## src/rtl/rom_arbiter.sv

```systemverilog
// rom_arbiter: shares one combinational ROM between an instruction-fetch port
// (port 0) and a data-load port (port 1). Each port owns a single-entry
// response slot; read data returns exactly one cycle after the grant.
// Configuration macro: ROM_ARB_RR_EN selects round-robin arbitration between
// contending ports; when undefined, port 0 has fixed priority.
module rom_arbiter #(
    parameter int ADDR_BITS = 10,
    parameter int DATA_BITS = 32
) (
    input  logic                 clk,
    input  logic                 rst,

    input  logic                 req0_valid,
    input  logic [ADDR_BITS-1:0] req0_addr,
    output logic                 req0_ready,
    output logic                 rsp0_valid,
    output logic [DATA_BITS-1:0] rsp0_data,
    input  logic                 rsp0_ready,

    input  logic                 req1_valid,
    input  logic [ADDR_BITS-1:0] req1_addr,
    output logic                 req1_ready,
    output logic                 rsp1_valid,
    output logic [DATA_BITS-1:0] rsp1_data,
    input  logic                 rsp1_ready,

    output logic [ADDR_BITS-1:0] rom_addr,
    output logic                 rom_sel,
    input  logic [DATA_BITS-1:0] rom_dout
);

    logic elig0;
    logic elig1;
    logic contested;
    logic grant0;
    logic grant1;
    logic prefer1;

`ifdef ROM_ARB_RR_EN
    logic rr_ptr;

    // Preferred-port pointer: hands priority to the other port after each contested grant
    always_ff @(posedge clk) begin
        if (rst) begin
            rr_ptr <= 1'b0;
        end else if (contested) begin
            rr_ptr <= ~rr_ptr;
        end
    end

    assign prefer1 = rr_ptr;
`else
    assign prefer1 = 1'b0;
`endif

    // Eligibility and grant: a port may win only if its slot is free or draining this cycle
    always_comb begin
        elig0     = 1'b0;
        elig1     = 1'b0;
        contested = 1'b0;
        grant0    = 1'b0;
        grant1    = 1'b0;
        if (!rst) begin
            elig0 = req0_valid && (!rsp0_valid || rsp0_ready);
            elig1 = req1_valid && (!rsp1_valid || rsp1_ready);
        end
        contested = elig0 && elig1;
        grant0    = elig0 && (!elig1 || !prefer1);
        grant1    = elig1 && (!elig0 || prefer1);
    end

    // ROM drive: the winner's address with the enable, otherwise an idle zero bus
    always_comb begin
        req0_ready = grant0;
        req1_ready = grant1;
        rom_sel    = grant0 || grant1;
        rom_addr   = '0;
        if (grant0) begin
            rom_addr = req0_addr;
        end else if (grant1) begin
            rom_addr = req1_addr;
        end
    end

    // Port 0 response slot: capture on grant, hold until consumed, clear data when empty
    always_ff @(posedge clk) begin
        if (rst) begin
            rsp0_valid <= 1'b0;
            rsp0_data  <= '0;
        end else if (grant0) begin
            rsp0_valid <= 1'b1;
            rsp0_data  <= rom_dout;
        end else if (rsp0_ready) begin
            rsp0_valid <= 1'b0;
            rsp0_data  <= '0;
        end
    end

    // Port 1 response slot: same behaviour as port 0, independent stall
    always_ff @(posedge clk) begin
        if (rst) begin
            rsp1_valid <= 1'b0;
            rsp1_data  <= '0;
        end else if (grant1) begin
            rsp1_valid <= 1'b1;
            rsp1_data  <= rom_dout;
        end else if (rsp1_ready) begin
            rsp1_valid <= 1'b0;
            rsp1_data  <= '0;
        end
    end

endmodule

```

## config.mk

```make
export PLATFORM = ihp-sg13g2
export DESIGN_NAME = rom_arbiter
export DESIGN_NICKNAME = d
export VERILOG_FILES = /design/src/rtl/rom_arbiter.sv
export SDC_FILE = /design/constraint.sdc
export NUM_CORES = 1
export LEC_CHECK = 0
export BUFFER_PORTS_ARGS = -buffer_cell sg13g2_buf_2
export CORE_ASPECT_RATIO = 0.5
export CORE_UTILIZATION = 32
export CTS_CLUSTER_SIZE = 4
export DETAILED_ROUTE_END_ITERATION = 7
export HOLD_SLACK_MARGIN = 0.1
export PLACE_DENSITY_LB_ADDON = 0.25
export SYNTH_ARGS = -nofsm -noshare
export SYNTH_HDL_FRONTEND = slang
export SYNTH_SLANG_ARGS = --single-unit
export TNS_END_PERCENT = 1
```

## constraint.sdc

```tcl
create_clock -name clk -period 1.35 [get_ports clk]
set_clock_uncertainty 0.1 [all_clocks]
set_input_delay 0 -clock clk [delete_from_list [all_inputs] [get_ports clk]]
set_output_delay 0 -clock clk [all_outputs]
set_load 0.02 [all_outputs]
```

## ihp-sg13g2_excerpts/config.mk

```make
# Some lines of ihp-sg13g2/config.mk
# The design's config.mk overrides what is set with ?=.
export DONT_USE_CELLS += \
sg13g2_lgcp_1 \
sg13g2_sighold \
sg13g2_slgcp_1 \
sg13g2_dfrbp_2
export IO_PLACER_V ?= Metal2
export IO_PLACER_H ?= Metal3
export CORE_MARGIN ?= 17.5
export PLACE_DENSITY ?= 0.65
export MIN_ROUTING_LAYER    ?= Metal2
export MAX_ROUTING_LAYER    ?= Metal5
```

## ihp-sg13g2_excerpts/tech.lef

```lef
# Some lines of ihp-sg13g2/lef/sg13g2_tech.lef
LAYER Metal2
  TYPE ROUTING ;
  DIRECTION VERTICAL ;
  PITCH 0.48 ;
  WIDTH 0.20 ;
END Metal2
LAYER Metal3
  TYPE ROUTING ;
  DIRECTION HORIZONTAL ;
  PITCH 0.42 ;
  WIDTH 0.20 ;
END Metal3
LAYER Metal4
  TYPE ROUTING ;
  DIRECTION VERTICAL ;
  PITCH 0.48 ;
  WIDTH 0.20 ;
END Metal4
LAYER Metal5
  TYPE ROUTING ;
  DIRECTION HORIZONTAL ;
  PITCH 0.42 ;
  WIDTH 0.20 ;
END Metal5
# Some lines of ihp-sg13g2/lef/sg13g2_stdcell.lef
SITE CoreSite
  CLASS CORE ;
  SIZE 0.48 BY 3.78 ;
END CoreSite
```

## ihp-sg13g2_excerpts/setRC.tcl

```tcl
# Some lines of ihp-sg13g2/setRC.tcl
# Resistance in kohm and capacitance in pF, per um of wire. Final timing uses extracted values instead.
set_layer_rc -layer Metal2 -resistance 2.53519E-03 -capacitance 1.69121E-04
set_layer_rc -layer Metal3 -resistance 1.54329E-03 -capacitance 1.82832E-04
set_layer_rc -layer Metal4 -resistance 6.31424E-04 -capacitance 1.66454E-04
set_layer_rc -layer Metal5 -resistance 6.84051E-04 -capacitance 8.57431E-05
set_wire_rc -signal -resistance 2.07259E-03 -capacitance 1.73072E-04
set_wire_rc -clock -resistance 2.48603E-03 -capacitance 1.44812E-04
```

## ihp-sg13g2_excerpts/cells.lib

```liberty
/* Excerpt of the cell library that the flow read, with its values unchanged. It holds, for a
   selection of cell families, the type with the most instances after synthesis of the first run. It
   also covers part of the worst setup path after synthesis of the first run. Delay tables are given
   for some arcs of that path, cut to the rows and columns near its slews and loads. Of an arc's
   conditions, only those that set its delay on the path are kept. The other tables are samples, cut
   to their first index points. Everything else is left out. */
/* ihp-sg13g2/lib/sg13g2_stdcell_typ_1p20V_25C.lib */
library (sg13g2_stdcell_typ_1p20V_25C) {
  delay_model : table_lookup;
  capacitive_load_unit (1,pf);
  leakage_power_unit : "1pW";
  time_unit : "1ns";
  voltage_unit : "1V";
  nom_temperature : 25;
  nom_voltage : 1.2;
  operating_conditions (sg13g2_stdcell_typ_1p20V_25C) {
    process : 1;
    temperature : 25;
    voltage : 1.2;
  }
  lu_table_template (TIMING_DELAY_7x7ds1) {
    variable_1 : input_net_transition;
    variable_2 : total_output_net_capacitance;
  }
  power_lut_template (passive_POWER_7x1ds1) {
    variable_1 : input_transition_time;
  }
  cell (sg13g2_a21o_1) {
    area : 12.7008;
    cell_leakage_power : 158.296;
    pin (X) {
      direction : "output";
      function : "((A1*A2)+B1)";
      max_capacitance : 0.3;
      timing () {
        related_pin : "A2";
        timing_sense : positive_unate;
        timing_type : combinational;
        when : "!B1";
        cell_rise (TIMING_DELAY_7x7ds1) {
          index_1 ("0.0186, 0.0966");
          index_2 ("0.001, 0.0234, 0.039");
          values ( \
            "0.0846909, 0.155278, 0.199183", \
            "0.117911, 0.188922, 0.232824" \
          );
        }
      }
    }
    pin (A1) {
      direction : "input";
      capacitance : 0.00271758;
    }
    pin (A2) {
      direction : "input";
      capacitance : 0.00280734;
    }
    pin (B1) {
      direction : "input";
      capacitance : 0.00263163;
    }
  }
  cell (sg13g2_a221oi_1) {
    area : 14.5152;
    pin (Y) {
      direction : "output";
      function : "!((A1*A2)+(B1*B2)+C1)";
      max_capacitance : 0.3;
      timing () {
        related_pin : "B2";
        timing_sense : negative_unate;
        timing_type : combinational;
        when : "(A1 * !A2 * B1 * !C1)";
        cell_rise (TIMING_DELAY_7x7ds1) {
          index_1 ("0.0186, 0.0966");
          index_2 ("0.001, 0.0234, 0.039");
          values ( \
            "0.107336, 0.3069, 0.444153", \
            "0.136267, 0.33759, 0.475176" \
          );
        }
      }
    }
    pin (A1) {
      direction : "input";
      capacitance : 0.00296655;
    }
    pin (A2) {
      direction : "input";
      capacitance : 0.00300247;
    }
    pin (B1) {
      direction : "input";
      capacitance : 0.00292453;
    }
    pin (B2) {
      direction : "input";
      capacitance : 0.00302059;
    }
    pin (C1) {
      direction : "input";
      capacitance : 0.0028559;
    }
  }
  cell (sg13g2_buf_16) {
    area : 45.36;
    pin (X) {
      direction : "output";
      function : "A";
      max_capacitance : 4.8;
      timing () {
        related_pin : "A";
        timing_sense : positive_unate;
        timing_type : combinational;
        cell_rise (TIMING_DELAY_7x7ds1) {
          index_1 ("0.0186, 0.0966");
          index_2 ("0.001, 0.3744, 0.624");
          values ( \
            "0.0559696, 0.129942, 0.174003", \
            "0.09361, 0.168776, 0.212744" \
          );
        }
      }
    }
    pin (A) {
      direction : "input";
      capacitance : 0.0170499;
    }
  }
  cell (sg13g2_buf_4) {
    area : 14.5152;
    pin (X) {
      direction : "output";
      function : "A";
      max_capacitance : 1.2;
      timing () {
        related_pin : "A";
        timing_sense : positive_unate;
        timing_type : combinational;
        cell_rise (TIMING_DELAY_7x7ds1) {
          index_1 ("0.0966, 0.174");
          index_2 ("0.001, 0.0936, 0.156");
          values ( \
            "0.112562, 0.189354, 0.233147", \
            "0.142069, 0.221334, 0.264958" \
          );
        }
      }
    }
    pin (A) {
      direction : "input";
      capacitance : 0.00370215;
    }
  }
  cell (sg13g2_dfrbpq_1) {
    area : 48.9888;
    cell_leakage_power : 510.516;
    pin (Q) {
      direction : "output";
      function : "IQ";
      max_capacitance : 0.3;
      timing () {
        related_pin : "CLK";
        timing_sense : non_unate;
        timing_type : rising_edge;
        cell_rise (TIMING_DELAY_7x7ds1) {
          index_1 ("0.0186, 0.0966");
          index_2 ("0.001, 0.0234, 0.039");
          values ( \
            "0.156312, 0.221556, 0.264872", \
            "0.193883, 0.259702, 0.303134" \
          );
        }
      }
    }
    pin (CLK) {
      direction : "input";
      capacitance : 0.00276968;
      internal_power () {
        rise_power (passive_POWER_7x1ds1) {
          index_1 ("0.0186, 0.0966");
          values ( \
            "0.0110468, 0.0106605" \
          );
        }
      }
    }
    pin (D) {
      direction : "input";
      capacitance : 0.00141962;
    }
    pin (RESET_B) {
      direction : "input";
      capacitance : 0.00508666;
    }
    ff (IQ,IQN) {
      clear : "RESET_B'";
      clocked_on : "CLK";
      next_state : "D";
    }
  }
  cell (sg13g2_inv_1) {
    area : 5.4432;
    cell_leakage_power : 63.0032;
    pin (Y) {
      direction : "output";
      function : "!(A)";
      max_capacitance : 0.3;
    }
    pin (A) {
      direction : "input";
      capacitance : 0.00286745;
    }
  }
  cell (sg13g2_nand2_1) {
    area : 7.2576;
    cell_leakage_power : 81.2456;
    pin (Y) {
      direction : "output";
      function : "!(A*B)";
      max_capacitance : 0.3;
    }
    pin (A) {
      direction : "input";
      capacitance : 0.00288593;
    }
    pin (B) {
      direction : "input";
      capacitance : 0.00297812;
    }
  }
  cell (sg13g2_nand2b_2) {
    area : 14.5152;
    pin (Y) {
      direction : "output";
      function : "!(!A_N*B)";
      max_capacitance : 0.6;
      timing () {
        related_pin : "B";
        timing_sense : negative_unate;
        timing_type : combinational;
        cell_fall (TIMING_DELAY_7x7ds1) {
          index_1 ("0.0966, 0.174");
          index_2 ("0.001, 0.0468");
          values ( \
            "0.0485484, 0.170376", \
            "0.0602434, 0.206255" \
          );
        }
      }
    }
    pin (A_N) {
      direction : "input";
      capacitance : 0.00219968;
    }
    pin (B) {
      direction : "input";
      capacitance : 0.00561566;
    }
  }
  cell (sg13g2_o21ai_1) {
    area : 9.072;
    cell_leakage_power : 126.64;
    pin (Y) {
      direction : "output";
      function : "!((A1+A2)*B1)";
      max_capacitance : 0.3;
    }
    pin (A1) {
      direction : "input";
      capacitance : 0.00337155;
    }
    pin (A2) {
      direction : "input";
      capacitance : 0.0033406;
    }
    pin (B1) {
      direction : "input";
      capacitance : 0.00320963;
    }
  }
}
```

# Use of the excerpt's cells after synthesis of the first run
[synth_cell_usage]
columns = ["lib_cell", "n", "area_um2"]
rows = [
  ["inv_1", 67, 364.7],
  ["dfrbpq_1", 66, 3233.3],
  ["o21ai_1", 44, 399.2],
  ["nand2_1", 41, 297.6],
  ["a21o_1", 32, 406.4],
  ["buf_16", 5, 226.8],
  ["a221oi_1", 1, 14.5],
  ["buf_4", 1, 14.5],
  ["nand2b_2", 1, 14.5],
  ["other types (11)", 73, 763.9],
  ["all cells", 331, 5735.3],
]

# Worst setup path after synthesis of the first run, arc by arc
# Ideal clock, no wire load.
[synth_path_start]
kind = "register -> register"
launch_clock_arrival_ns = 0.0000
[synth_path_arcs]
columns = ["lib_cell", "arc", "edges", "in_slew_ns", "fanout", "load_pF", "cell_delay_ns", "out_arrival_ns"]
rows = [
  ["dfrbpq_1", "CLK->Q", "rise->rise", 0.0000, 4, 0.0315, 0.2348, 0.2348],
  ["nand2b_2", "B->Y", "rise->fall", 0.1354, 3, 0.0088, 0.0773, 0.3121],
  ["a221oi_1", "B2->Y", "fall->rise", 0.0583, 1, 0.0039, 0.1476, 0.4598],
  ["buf_4", "A->X", "rise->rise", 0.1193, 4, 0.0435, 0.1568, 0.6165],
  ["buf_16", "A->X", "rise->rise", 0.0625, 10, 0.0869, 0.0943, 0.7108],
  ["buf_16", "A->X", "rise->rise", 0.0371, 10, 0.0457, 0.0738, 0.7846],
  ["a21o_1", "A2->X", "rise->rise", 0.0261, 1, 0.0014, 0.0892, 0.8738],
]
[synth_path_end]
arrival_time_ns = 0.8738
required_time_ns = 1.1332
path_slack_ns = 0.2594

==> metrics.yaml, run 1 <==
clocking:
  cts_tree: "built"
  root_buffer: "buf_8"
  cts_made_buffers: 17
  clk_pin_slew_ns: 0.03
  clkLatencyLatePin_ns: 0.28
  cts_max_path_buffers: 2
  htree_levels: 4
  cts_sinks: 66
pwr:
  power_w: 0.00585
  peakVddDrop_v: 0.0108
  power_density_nw_per_um2: 645
  p_leak_nw: 569
drt:
  wl_metal2_um: 8410
  wl_metal4_um: 243
  drc: 0
  wirelength_um: 14000
  route.vias.total: 2928
  dr.first_iter.drc_count: 168
  routedWlPerCell_um: 22.3
  ant_nets: 0
  viasPerCell: 4.66
  drt_pass1_iterations: 4
  wl_metal3_um: 5370
synthesis:
  synthCells: 331
  synth_ff_type: "dfrbpq_1"
  synth_area_um2: 5740
  synth_top_area_share_pct: 56.4
  ys.warnings.count: 1
  synth_commonest_cells: "inv_1 (67), dfrbpq_1 (66), o21ai_1 (44)"
  ys_seq_elements: 66
  synthTopCellsByArea: "dfrbpq_1 (56%), a21o_1 (7.1%), o21ai_1 (7.0%)"
  ys_types: 20
  synth_most_common_cell: "inv_1"
  ys_seq_area_share_pct: 56.4
  avgSynthCellArea_um2: 17.3
  yosys.area.top_type: "dfrbpq_1"
timing:
  hold_viol: 0
  min_period_ns: 1.30
  max-slew-margin-rel_pct: 90.4
  rsz0062_at_grt: "yes"
  slew_violations: 0
  worst_slack_ns: 0.0464
  fmax_ghz: 0.767
  setup_viol: 0
  tightest_slew_ns: 0.241
  post-route-period-util_pct: 96.6
  drv_fanout: 1
critical_path:
  critPathArrivalTime_ns: 1.20
  reg2reg_depth: 8
  start_kind: "flip-flop"
  path_cells: "nand2b_2, a221oi_1, buf_2, buf_1, nand2_1, o21ai_1, buf_2"
  startpoint: "rsp0_valid"
  slowest_stage: "dfrbpq_2"
  crit_required_ns: 1.25
  r2r_end: "rsp1_data[23]"
  path_class: "reg -> out"
  crit_path_frequent_cell: "buf_2"
  slowest_delay_ns: 0.20
  reg2reg_from: "rsp0_valid"
  critPathMaxFanout: 4
  end_kind: "primary output"
  rrSetupSlack_ns: 0.05
global_routing:
  overflow: 0
  track_usage_pct: 6.43
  grt_first_pass_wirelength_um: 21500
  grt_antenna_before_repair: 0
  grt_pass1_vias: 3058
  grt_max_degree: 17
placement:
  dp_slack_ns: 0.0964
  gp_congestion: 0.489
  hpwl_um: 10700
  port_buffers: 136
  placed_area_um2: 7300
  placed_cells: 543
finish:
  layout-drive-gt1-share_pct: 28.5
  stdcell_area_um2: 9060
  post-route-util_pct: 52.9
  num_antenna_cells: 0
  finalNonFillerCells: 629
  syn2layout_area_growth_pct: 58.0
  num-nets-final: 675
hold_path:
  min_to: "rsp1_data[11]"
  worstHoldStart: "req1_valid"
  holdCritPathClass: "in -> reg"
  whs_path_depth: 6
floorplanning:
  io_pins: 137
  dieArea_um2: 29100
  core_um2: 17100
  rows: 24
  nWellTaps: 0
  die_y_um: 130
  initial_core_util_pct: 33.5
  die_w_um: 224
run:
  drv_cap: 0
status:
  violations: "max-fanout violations"
  status: "finished, violations left"
-- layout by cell type (no fill, tap or decap) --
master / n
a21oi_1: 2
nand2b_1: 12
nor4_1: 32
nand2b_2: 1
a221oi_1: 1
nand2_1: 37
buf_1: 27
buf_8: 5
nor2b_1: 1
nor3_2: 1
buf_2: 147
buf_16: 17
a21o_1: 32
inv_1: 81
nand2_2: 7
dfrbpq_1: 65
tiehi: 66
dfrbpq_2: 1
o21ai_1: 44
nor2_1: 1
dlygate4sd3_1: 49
-- state kept, by name (all words and copies together) (netlist names) --
register,cells
rsp1_data,32
rsp1_valid,1
rsp0_data,32
rsp0_valid,1
-- cell families after synthesis --
| family | after synthesis | share of synthesized area (%) |
|---|---|---|
| flip-flops | 66 | 56.4 |
| AO/OA/AOI/OAI | 79 | 14.6 |
| other | 1 | 0.127 |
| buffers and inverters | 93 | 14.3 |
| AND/OR/NAND/NOR | 92 | 14.6 |
-- worst max-delay path by stage --
stage,cells after the start,endpoint
5_1_grt,7,rom_addr[5]
3_3_place_gp,6,rsp1_data[7]
6_report,7,rom_addr[5]
4_1_cts,7,rom_addr[8]
2_1_floorplan,6,rsp1_data[22]
3_5_place_dp,6,rsp1_data[10]
-- repair_timing --
item,CTS,global route
hold endpoints to repair,66,1
pin swaps,1,2
setup buffers,2,4
hold buffers,48,1
gates resized for setup,5,11
setup endpoints to repair,11,25
-- metal layers --
| layer | track usage, % | vias up | part of all wire [%] |
|---|---|---|---|
| Metal5 | 0 | - | 0 |
| Metal4 | 0 | 0 | 1.7 |
| Metal3 | 9.37 | 39 | 38 |
| Metal2 | 17.2 | 1254 | 60 |
| Metal1 | - | 1635 | - |
-- where the power goes --
part | internal [W] | total [W] | switching, W
registers | 0.00276 | 0.00279 | 0.0000275
clock network | 0.00180 | 0.00253 | 0.000729
logic | 0.000259 | 0.000528 | 0.000269
total | 0.00482 | 0.00585 | 0.00103
-- critical path, delay by kind of cell, from the launching register on --
kind	cells	cell delay (ns)
DFF	1	0.20
AOI/OAI and AO/OA	2	0.22
buffers and inverters	3	0.38
and+or+nand+nor	2	0.12
-- final cells by class --
cell class | instances | area (um2)
Tie cell | 66 | 479
Clock inverter | 14 | 76.2
Sequential cell | 66 | 3240
Timing Repair Buffer | 228 | 2470
Multi-Input combinational cell | 171 | 1690
Inverter | 67 | 365
Clock buffer | 17 | 749
Fill cell | 1003 | 8050
-- per-stage QoR --
stage / hold slack, ns / setup TNS [ns]
finish: 0.0966 / 0
global route: 0.103 / -0.0920
CTS: 0.0689 / -0.000830
detailed placement: 0.0732 / 0
global placement: 0.0686 / 0
floorplan: -0.00443 / 0
(Power assumes the default switching activity.)
==> run 2, diff against run 1 <==
--- a/config.mk
+++ b/config.mk
@@ -6,7 +6,6 @@
 export NUM_CORES = 1
 export LEC_CHECK = 0
 export BUFFER_PORTS_ARGS = -buffer_cell sg13g2_buf_2
-export CORE_ASPECT_RATIO = 0.5
 export CORE_UTILIZATION = 32
 export CTS_CLUSTER_SIZE = 4
 export DETAILED_ROUTE_END_ITERATION = 7
==> metrics.yaml, run 2 (synthesis results as in run 1) <==
clocking:
  cts_sinks: 66
  cts_max_path_buffers: 2
  cts_made_buffers: 17
  cts_tree: "built"
  htree_levels: 4
  clkLatencyLatePin_ns: 0.33
  root_buffer: "buf_4"
  clk_pin_slew_ns: 0.03
finish:
  num_antenna_cells: 0
  syn2layout_area_growth_pct: 54.4
  seq_area_um2: 3240
  layout-drive-gt1-share_pct: 28.4
  multi_input_area_um2: 1690
  num-nets-final: 687
  final_cell_mix: "buf_2 (148), inv_1 (81), tiehi (66)"
  stdcell_area_um2: 8860
  fillers: 1037
  reg_top3: "rsp0_data (32), rsp1_data (32)"
  post-route-util_pct: 50.2
  final_common_cell: "buf_2"
critical_path:
  end_kind: "primary output"
  critPathMaxFanout: 5
  critPathArrivalTime_ns: 1.25
  path_delay_family: "buffers and inverters"
  crit_required_ns: 1.25
  slowest_stage: "dfrbpq_2"
  slowest_delay_ns: 0.20
  path_class: "reg -> out"
  start_kind: "flip-flop"
  crit_buf_inv: 3
  path_cells: "nand2b_2, a221oi_1, buf_4, buf_1, nand2_1, o21ai_1, buf_2"
placement:
  gp_congestion: 0.510
  placed_area_um2: 7290
  port_buffers: 136
  hpwl_um: 10700
timing:
  min_period_ns: 1.35
  max-slew-margin-rel_pct: 77.7
  hold_viol: 0
  tightest_slew_ns: 0.558
  slew_violations: 0
  worst_hold_slack_ns: 0.113
  post-route-period-util_pct: 100
  fmax_ghz: 0.741
  rsz0062_at_grt: "yes"
  setup_viol: 0
  drv_fanout: 1
global_routing:
  grt_first_pass_wirelength_um: 20900
  grt_antenna_before_repair: 0
  overflow: 0
  grt_pass1_vias: 3034
  grt_max_degree: 17
  track_usage_pct: 6.73
drt:
  routedWlPerCell_um: 22.5
  drt_pass1_iterations: 6
  viasPerCell: 4.73
  dr.first_iter.drc_count: 99
  wl_metal3_um: 5810
  drc: 0
  route.vias.total: 3034
  wl_metal2_um: 8420
  wl_metal4_um: 204
  wirelength_um: 14400
  ant_nets: 0
pwr:
  p_leak_nw: 609
  sw_frac_of_total_pct: 18.3
  power_frac_clock_pct: 31.1
  p_sw_w: 0.000887
  power_w: 0.00484
  power_density_nw_per_um2: 546
  internal_power_w: 0.00395
  peakVddDrop_v: 0.00863
  pwr-share-comb_pct: 11.2
  pwr-share-seq_pct: 57.6
floorplanning:
  core_um2: 17700
  initial_core_util_pct: 32.5
  io_pins: 137
  dieArea_um2: 28500
  die_y_um: 169
  die_w_um: 169
  nWellTaps: 0
  rows: 35
status:
  violations: "max-fanout violations"
  status: "finished, violations left"
run:
  drv_cap: 0
hold_path:
  holdCritPathClass: "in -> reg"
run 2: changes by cell type in the layout (fill, tap and decap cells not counted), sizes merged:
cell,previous run,this run
buf,196,197
dlygate4sd2,0,1
dlygate4sd3,49,59
run 2: metal layers:
layer   track usage (%)  up-vias  part of all wire (%)
Metal3             10.3       42                    40
Metal2             17.5     1329                    58
Metal4                0        0                   1.4
Metal1                -     1663                     -
Metal5                0        -                     0
run 2: metrics by stage:
step	TNS [ns]	std cells	setup slack (ns)
finish	0	641	0.000505
global route	-1.17	641	-0.0852
CTS	0	630	0.000102
detailed placement	0	547	0.0289
global placement	0	547	0.0525
floorplan	0	396	0.259
run 2: path summary, 6_finish.rpt:
| check | from | endpoint | slack, ns | cells past startpoint |
|---|---|---|---|---|
| setup / recovery | rsp0_valid | rom_addr[4] | 0.0005 | 7 |
| hold / removal | rom_dout[24] | rsp0_data[24] | 0.11 | 4 |
| hold reg to reg | rsp0_data[19] | rsp0_data[19] | 0.20 | 2 |
| setup reg to reg | rsp0_valid | rsp1_data[6] | 0.04 | 7 |
run 2: cell type report:
cell class | count | area share [%]
sequential | 66 | 36.5
clock inverter | 14 | 0.860
clock buffer | 17 | 4.42
timing repair buffer | 240 | 29.5
tie | 66 | 5.41
multi-input combinational | 171 | 19.1
inverter | 67 | 4.12
run 2: tightest hold or removal path: stages:
cell and delay (ns):
dlygate4sd3_1 0.36, buf_2 0.08, nand2_1 0.03, o21ai_1 0.04
run 2: power groups by stage:
stage | clock network (W) | registers (W) | logic, W
after CTS | 0.00155 | 0.00279 | 0.000513
after floorplan | 0 | 0.00286 | 0.000202
after global placement | 0 | 0.00281 | 0.000418
after global routing | 0.00165 | 0.00279 | 0.000589
final | 0.00151 | 0.00279 | 0.000542
after detailed placement | 0 | 0.00281 | 0.000423
run 2: timing repair:
action                                  in CTS  in global routing
resized for setup                            6                 21
endpoints found under the setup margin      12                 44
hold buffers                                51                  9
setup buffers                                2                  2
pin swaps                                    2                 11
endpoints found under the hold margin       66                 10
